$ cat src/rtl/sata_link_supervisor.sv
// Link-level supervisor for SATA bring-up: starts OOB, times out and retries
// failed attempts with backoff, debounces phy_ready loss and serves COMRESET.
module sata_link_supervisor #(
  parameter int TMR_W       = 20,
  parameter int OOB_TIMEOUT = 750000,
  parameter int BACKOFF     = 7500,
  parameter int MAX_RETRIES = 4,
  parameter int RETRY_W     = 3,
  parameter int DEBOUNCE    = 16
) (
  input  logic               clk,
  input  logic               rst,
  input  logic               link_en,
  input  logic               comreset_req,
  input  logic               phy_ready,
  input  logic               oob_busy,
  input  logic               oob_error,
  output logic               oob_start,
  output logic               comreset_ack,
  output logic               link_up,
  output logic               link_failed,
  output logic [2:0]         state_out,
  output logic [RETRY_W-1:0] retry_cnt,
  output logic [15:0]        loss_cnt
);

  typedef enum logic [2:0] {
    S_DISABLED = 3'd0,
    S_START    = 3'd1,
    S_WAIT_OOB = 3'd2,
    S_LINK_UP  = 3'd3,
    S_DEBOUNCE = 3'd4,
    S_BACKOFF  = 3'd5,
    S_FAILED   = 3'd6
  } state_e;

  localparam logic [TMR_W-1:0]   OOB_LAST = TMR_W'(OOB_TIMEOUT - 1);
  localparam logic [TMR_W-1:0]   BO_LAST  = TMR_W'(BACKOFF - 1);
  localparam logic [TMR_W-1:0]   DEB_LAST = TMR_W'(DEBOUNCE - 1);
  localparam logic [RETRY_W-1:0] RETRY_MAX = RETRY_W'(MAX_RETRIES);

  state_e             state_q, state_d;
  logic [TMR_W-1:0]   timer_q, timer_d;
  logic [RETRY_W-1:0] retry_q, retry_d;
  logic [15:0]        loss_q, loss_d;
  logic               oob_start_q, oob_start_d;
  logic               ack_q, ack_d;
  logic               link_up_q, link_failed_q;

  always_ff @(posedge clk) begin
    if (!rst) begin
      state_q       <= S_DISABLED;
      timer_q       <= '0;
      retry_q       <= '0;
      loss_q        <= 16'd0;
      oob_start_q   <= 1'b0;
      ack_q         <= 1'b0;
      link_up_q     <= 1'b0;
      link_failed_q <= 1'b0;
    end else begin
      state_q       <= state_d;
      timer_q       <= timer_d;
      retry_q       <= retry_d;
      loss_q        <= loss_d;
      oob_start_q   <= oob_start_d;
      ack_q         <= ack_d;
      link_up_q     <= (state_d == S_LINK_UP) || (state_d == S_DEBOUNCE);
      link_failed_q <= (state_d == S_FAILED);
    end
  end

  always_comb begin
    state_d     = state_q;
    timer_d     = timer_q;
    retry_d     = retry_q;
    loss_d      = loss_q;
    oob_start_d = 1'b0;
    ack_d       = 1'b0;
    if (!link_en) begin
      state_d = S_DISABLED;
      timer_d = '0;
      retry_d = '0;
    end else if (comreset_req && (state_q != S_DISABLED)) begin
      state_d = S_START;
      timer_d = '0;
      retry_d = '0;
      ack_d   = 1'b1;
    end else begin
      case (state_q)
        S_DISABLED: begin
          state_d = S_START;
        end
        S_START: begin
          if (!oob_busy) begin
            oob_start_d = 1'b1;
            timer_d     = '0;
            state_d     = S_WAIT_OOB;
          end else begin
            state_d = S_START;
          end
        end
        S_WAIT_OOB: begin
          if (phy_ready) begin
            state_d = S_LINK_UP;
            retry_d = '0;
          end else if (oob_error || (timer_q == OOB_LAST)) begin
            if (retry_q == RETRY_MAX) begin
              state_d = S_FAILED;
            end else begin
              retry_d = retry_q + RETRY_W'(1);
              timer_d = '0;
              state_d = S_BACKOFF;
            end
          end else begin
            timer_d = timer_q + TMR_W'(1);
          end
        end
        S_BACKOFF: begin
          if (timer_q == BO_LAST) begin
            state_d = S_START;
          end else begin
            timer_d = timer_q + TMR_W'(1);
          end
        end
        S_LINK_UP: begin
          // The LINK_UP cycle that saw the drop is the first low cycle of the run.
          if (!phy_ready) begin
            state_d = S_DEBOUNCE;
            timer_d = TMR_W'(1);
          end else begin
            state_d = S_LINK_UP;
          end
        end
        S_DEBOUNCE: begin
          if (phy_ready) begin
            state_d = S_LINK_UP;
          end else if (timer_q == DEB_LAST) begin
            if (loss_q != 16'hFFFF) begin
              loss_d = loss_q + 16'd1;
            end else begin
              loss_d = loss_q;
            end
            retry_d = '0;
            timer_d = '0;
            state_d = S_START;
          end else begin
            timer_d = timer_q + TMR_W'(1);
          end
        end
        S_FAILED: begin
          state_d = S_FAILED;
        end
        default: begin
          state_d = S_DISABLED;
          timer_d = '0;
        end
      endcase
    end
  end

  assign oob_start    = oob_start_q;
  assign comreset_ack = ack_q;
  assign link_up      = link_up_q;
  assign link_failed  = link_failed_q;
  assign state_out    = state_q;
  assign retry_cnt    = retry_q;
  assign loss_cnt     = loss_q;

endmodule

$ cat config.mk
export PLATFORM = ihp-sg13g2
export DESIGN_NAME = sata_link_supervisor
export DESIGN_NICKNAME = d
export VERILOG_FILES = /design/src/rtl/sata_link_supervisor.sv
export SDC_FILE = /design/constraint.sdc
export NUM_CORES = 1
export LEC_CHECK = 0
export BUFFER_PORTS_ARGS = -buffer_cell sg13g2_buf_2
export CAP_MARGIN = 20
export CORE_MARGIN = 22
export CORE_UTILIZATION = 39
export CTS_CLUSTER_DIAMETER = 50
export DETAILED_ROUTE_END_ITERATION = 6
export GPL_TIMING_DRIVEN = 0
export SYNTH_ARGS = -nofsm -noshare
export SYNTH_HDL_FRONTEND = slang
export SYNTH_SLANG_ARGS = --single-unit
export TNS_END_PERCENT = 30
$ cat constraint.sdc
create_clock -name clk -period 1.5 [get_ports clk]
set_input_delay 0.15 -clock clk [delete_from_list [all_inputs] [get_ports clk]]
set_output_delay 0.15 -clock clk [all_outputs]
set_load 0.005 [all_outputs]
# After elaboration in Yosys (flattened, before gate mapping)

Cells that the tools add are included.

Bits in registers: 46
Input port bits: 7
Output and inout port bits: 26
Word-level logic and storage cells: 81

Add/sub/neg operators: 3
Equal/unequal tests: 23
Muxes and demuxes: 28
Bitwise gates (word level): 6
Reductions and logical operators: 13

Operators with widths:

| kind                  | count |
|---|---|
| $mux 20               | 8 |
| $pmux 20 s6           | 1 |
| $mux 3                | 13 |
| $pmux 3 s7            | 1 |
| $add 20x1->20 const B | 1 |
| $eq 20x13->1 const B  | 1 |
| $eq 20x20->1 const B  | 1 |
| $eq 20x4->1 const B   | 1 |
| $eq 3x3->1 const B    | 6 |
| $add 16x1->16 const B | 1 |
| $ne 16x16->1 const B  | 1 |
| $ne 2x2->1 const B    | 6 |
| $eq 3x2->1 const B    | 3 |
| $ne 3x3->1 const B    | 3 |
| $reduce_and 7->1      | 1 |
| $not 1->1             | 6 |
| $pmux 3 s2            | 1 |
| $reduce_and 6->1      | 1 |
| $reduce_and 5->1      | 1 |
| $mux 2                | 2 |
| $reduce_or 4->1       | 1 |
| $add 3x1->3 const B   | 1 |
| $eq 3x1->1 const B    | 1 |
| $logic_not 3->1       | 1 |
| 8 further kinds       | 10 |

# Logic depth before layout (Yosys ltp)

Depth after elaboration: 9
Depth in mapped cells: 9
Mapped depth without buffers: 7

# Worst setup path after synthesis

Ideal clock, no wire load.

Kind: reg2reg
Start point: register timer_q[3]
End point: register loss_q[12], in the netlist loss_cnt[12]
Library setup time: 0.117 ns
Data arrival time: 1.377 ns
Required time: 1.383 ns
Slack: 0.006 ns
Stages on the path, launching flop included: 10
Path buffers: 2
Period minus slack after synthesis: 1.494 ns
Path through: dfrbpq_1 > and4_1 > and3_1 > buf_8 > nand4_1 > nor3_2 > buf_8 > nand4_1 > xnor2_1 > and2_1

Word-level cells in the longest chain between the ends: 2

RTL lines:

| item                              | RTL line | text |
|---|---|---|
| start: declaration                | 43       | `logic [TMR_W-1:0] timer_q, timer_d;` |
| start signal: assignment          | 62       | `timer_q <= timer_d;` |
| $eq 20x4->1                       | 137      | `end else if (timer_q == DEB_LAST) begin` |
| $reduce_and 6->1 (no source line) | --       |  |
| end signal: assignment            | 64       | `loss_q <= loss_d;` |
| end: declaration                  | 45       | `logic [15:0] loss_q, loss_d;` |

No other way between the ends.
A chain may end at the register's enable or synchronous reset.

# Final worst setup path

Start point: register state_q[1], in the netlist state_out[1]
End point: register timer_q[12]

Word-level cells in the longest chain between the ends: 4
Elaborated cells on any way between the ends: 20
Those cells by class: 12 x eq/ne; 1 x mux; 1 x bitwise; 6 x reduce/logical

RTL lines:

| item                                          | RTL line | text |
|---|---|---|
| start: declaration                            | 42       | `state_e state_q, state_d;` |
| start signal: assignment                      | 61       | `state_q <= state_d;` |
| $eq 3x3->1 or $logic_not 3->1 (tied branches) | 89       | `case (state_q)` |
| $reduce_or 2->1 (no source line)              | --       |  |
| $not 1->1 (no source line)                    | --       |  |
| $reduce_and 7->1 (no source line)             | --       |  |

Parallel ways exist; a longest one is shown, timed or not.

==> metrics.md <==
| Metric | Value |
|---|---|
| Run status | finished with violations |
| Failing checks | negative setup slack |
| Multi-input logic area | 2570 um^2 |
| Fillers | approximately 740 |
| Vias in the first global route | approximately 2,700 |
| Die area | roughly 25,000 um^2 |
| Largest net degree at the start of global routing | 9 |
| Endpoint class of the critical path | flop |
| Metal2 wire length | around 5500 um |
| Post-route ant nets | 0 |
| 1st-pass router iterations | 4 |
| Synthesized instance count | 330 |
| Clk slew on worst S/H paths | around 0.05 ns |
| Final setup violation count | 25 |
| GR peak layer | Metal2 |
| Reg2Reg Launch Point | state_out[1]$_SDFF_PN0_ |
| Critical Path AT | ~1.7 ns |
| NetSw | ~340 uW |
| Period utilization | 103% |
| Gate power share | 5.1% |
| Worst min path class | input port to flop |
| Num rows | 29 |
| Final wirelength | 10,400 um |
| Layout cell share with drive strength beyond 1 | between 20% and 30% |
| Yosys warns | 1 |
| Post-synthesis sequential area ratio | 45.2% |
| Hold-fix buffers, CTS | 0 |
| Post-route insts no fill | between 400 and 500 |
| Pwr Density | 350 nW/um^2 |
| Clk root buf | buf_4 |
| WL/cell | between 20 and 25 um |
| Metal2 Use GR | around 15% |
| DRC Markers | 0 |
| Max-fanout violation count | 0 |
| Synthesized flop and latch total | between 40 and 50 |
| # IOs | 33 |
| CP Launch Point | state_out[1]$_SDFF_PN0_ |
| Gpl congestion | about 0.49 |
| Inserted Clock Buffers | 9 |
| Worst Tran Pin Value | 0.373 ns |
| Remaining Overflow, GRT | 0 |
| Worst Min Path Start | link_en |
| Layout Utilization | roughly 52% |
| Slew headroom | ~85% |
| Tot GR Track Use | 5.85% |
| Later-pin clock latency in the skew report | 0.23 ns |
| CTS tree | done |
| Post-synthesis cell type count | 31 |
| Switching portion of total power | 14.8% |
| Post-synthesis cell area | ~5000 um^2 |
| Crit-path max FO | 8 |
| Area of all sequential standard cells | ~2300 um^2 |
| CTS Buffer Depth | 2 |
| Nets | 477 |
| Final Hold Vio Count | 0 |
| CTS Sinks | between 40 and 50 |
| Metal3 WL post-DR | 4550 um |
| Metal3 Track Usage GR | 9.35% |
| Tapcells | 0 |
| Setup Skew | 0.00900 ns |
| Initial Utilization | between 40 and 50% |
| Ant diodes | 0 |
| Leak pwr | 0.396 uW |
| Maxcap violations | 0 |
| Vias | 2,678 |
| Global-route track usage on Metal4 | 0% |
| I/O Buffers | 31 |
| Worst Path Required | between 1.5 and 2 ns |
| Number of max-slew violations in the final report | 0 |
| WL Metal4 | around 340 um |
| Placed cells | 418 |
| H-tree levels | 3 |
| Most common cell after layout, fill and taps aside | buf_2 |
| Core ar. | ~12,000 um^2 |
| Avg Cell Area, Syn | 15.1 um^2 |
| Unrepaired setup endpoints after global routing | yes |
| Clk pwr share | between 20% and 30% |
| Post-Route Setup TNS | -0.734 ns |
| Floorplan die height | ~160 um |
| Worst Slack Setup Final | -0.0489 ns |
| Die X | about 160 um |
| Peak VDD IR | 5230 uV |
| Area grow syn2layout | 30.0% |
| Tmin final | 1.55 ns |
| Max Clk Rate | around 0.65 GHz |
| Internal Pwr Total | 1930 uW |
| Most frequent cells in the layout | 48 x buf_2, 46 x tiehi, 40 x buf_1, 37 x a21oi_1, 31 x dfrbpq_1 |
| First-pass GRT wire length | roughly 16,000 um |
| Hold WS | between 0.1 and 0.15 ns |
| Initial antenna violation count | 0 |
| Starting DRT DRC Count | 135 |
| Sequential power share | between 70% and 80% |
| Kind of critical path | flop to flop |
| Total power | 2270 uW |
| Worst setup SP type | flop |
| Vias per cell | ~5.7 |
| Dpl hpwl | ~7300 um |
## final cells by class
| cell class | count | share of cell area, % |
|---|---|---|
| buffer | 15 | 2.80 |
| clock buffer | 9 | 2.02 |
| clock inverter | 2 | 0.168 |
| inverter | 16 | 1.34 |
| multi-input combinational | 251 | 39.7 |
| sequential | 46 | 35.2 |
| tie | 46 | 5.15 |
| timing repair buffer | 85 | 13.6 |
## through the flow
| stage | setup WS (ns) | cell area [um^2] |
|---|---|---|
| 2_1_floorplan | 0.00616 | 5310 |
| 3_3_place_gp | -0.260 | 5590 |
| 3_5_place_dp | -0.517 | 5680 |
| 4_1_cts | -0.0515 | 6190 |
| 5_1_grt | -0.168 | 6480 |
| 6_report | -0.0489 | 6480 |
## cell usage after synthesis
cell / number / share of area, %
nor2b_1: 7 / 1.3
dfrbpq_1: 46 / 45
a21oi_2: 2 / 0.58
a21oi_1: 39 / 7.1
buf_1: 8 / 1.2
nand3_1: 15 / 2.7
nand3b_1: 6 / 1.5
a22oi_1: 1 / 0.22
tiehi: 1 / 0.15
a21o_1: 2 / 0.51
buf_8: 2 / 0.95
nand4_1: 18 / 3.9
inv_1: 16 / 1.7
and3_1: 5 / 1.3
nor2_1: 22 / 3.2
nand2_1: 22 / 3.2
or2_1: 2 / 0.36
nor4_2: 1 / 0.44
a221oi_1: 2 / 0.58
buf_2: 6 / 1.1
nor3_2: 2 / 0.66
xor2_1: 3 / 0.87
and4_1: 11 / 3.2
or3_1: 1 / 0.25
o21ai_1: 28 / 5.1
nor4_1: 3 / 0.66
nor3_1: 12 / 2.2
and2_1: 27 / 4.9
nor2_2: 1 / 0.22
nand2b_1: 8 / 1.5
xnor2_1: 11 / 3.2
## critical path, cell delays in order (launching register included)
cell and delay (ns):
dfrbpq_1 0.18, buf_2 0.08, buf_1 0.15, nor2b_2 0.08, nand2b_1 0.07, nand2b_1 0.07
a221oi_1 0.28, or2_1 0.20, buf_8 0.10, buf_16 0.07, o21ai_1 0.06, a21oi_1 0.08
## worst paths after layout
path / end / slack (ns) / cells past startpoint
min reg2reg: timer_q[10]$_SDFFE_PP0P_ / 0.33 / 2
max: timer_q[12]$_SDFFE_PP0P_ / -0.05 / 11
max reg2reg: timer_q[12]$_SDFFE_PP0P_ / -0.05 / 11
min: comreset_ack$_SDFF_PN0_ / 0.13 / 3
## power by group through the flow
stage	clock network (uW)	logic, uW	registers, uW
floorplan	0	57.5	1680
global placement	0	81.8	1680
detailed placement	0	86.4	1680
CTS	512	96.0	1660
global route	564	126	1660
finish	491	115	1660
## layer usage
| layer | up-vias | part of all wire [%] |
|---|---|---|
| Metal5 | - | 0 |
| Metal4 | 0 | 3.3 |
| Metal3 | 72 | 44 |
| Metal2 | 1176 | 53 |
| Metal1 | 1430 | - |
## cells by family (layout without fill, tap and decap cells)
group	Yosys count	count (layout)	synth area share, %
AO/OA/AOI/OAI	74	74	14.1
XOR/XNOR	14	14	4.08
buffers and inverters	32	127	4.95
flip-flops	46	46	45.2
other	1	46	0.146
AND/OR/NAND/NOR	163	163	31.5
## registers in the layout, indices dropped and copies added, names as in the netlist
register	cells
link_up	1
comreset_ack	1
loss_cnt	16
oob_start	1
retry_cnt	3
link_failed	1
timer_q	20
state_out	3
## what timing repair did
item	in CTS	in global routing
pin swaps	21	36
endpoints found under the setup margin	37	38
hold endpoints to repair	0	0
setup buffers	24	20
gates cloned	0	0
gates resized for setup	43	31
(Power assumes the default switching activity.)
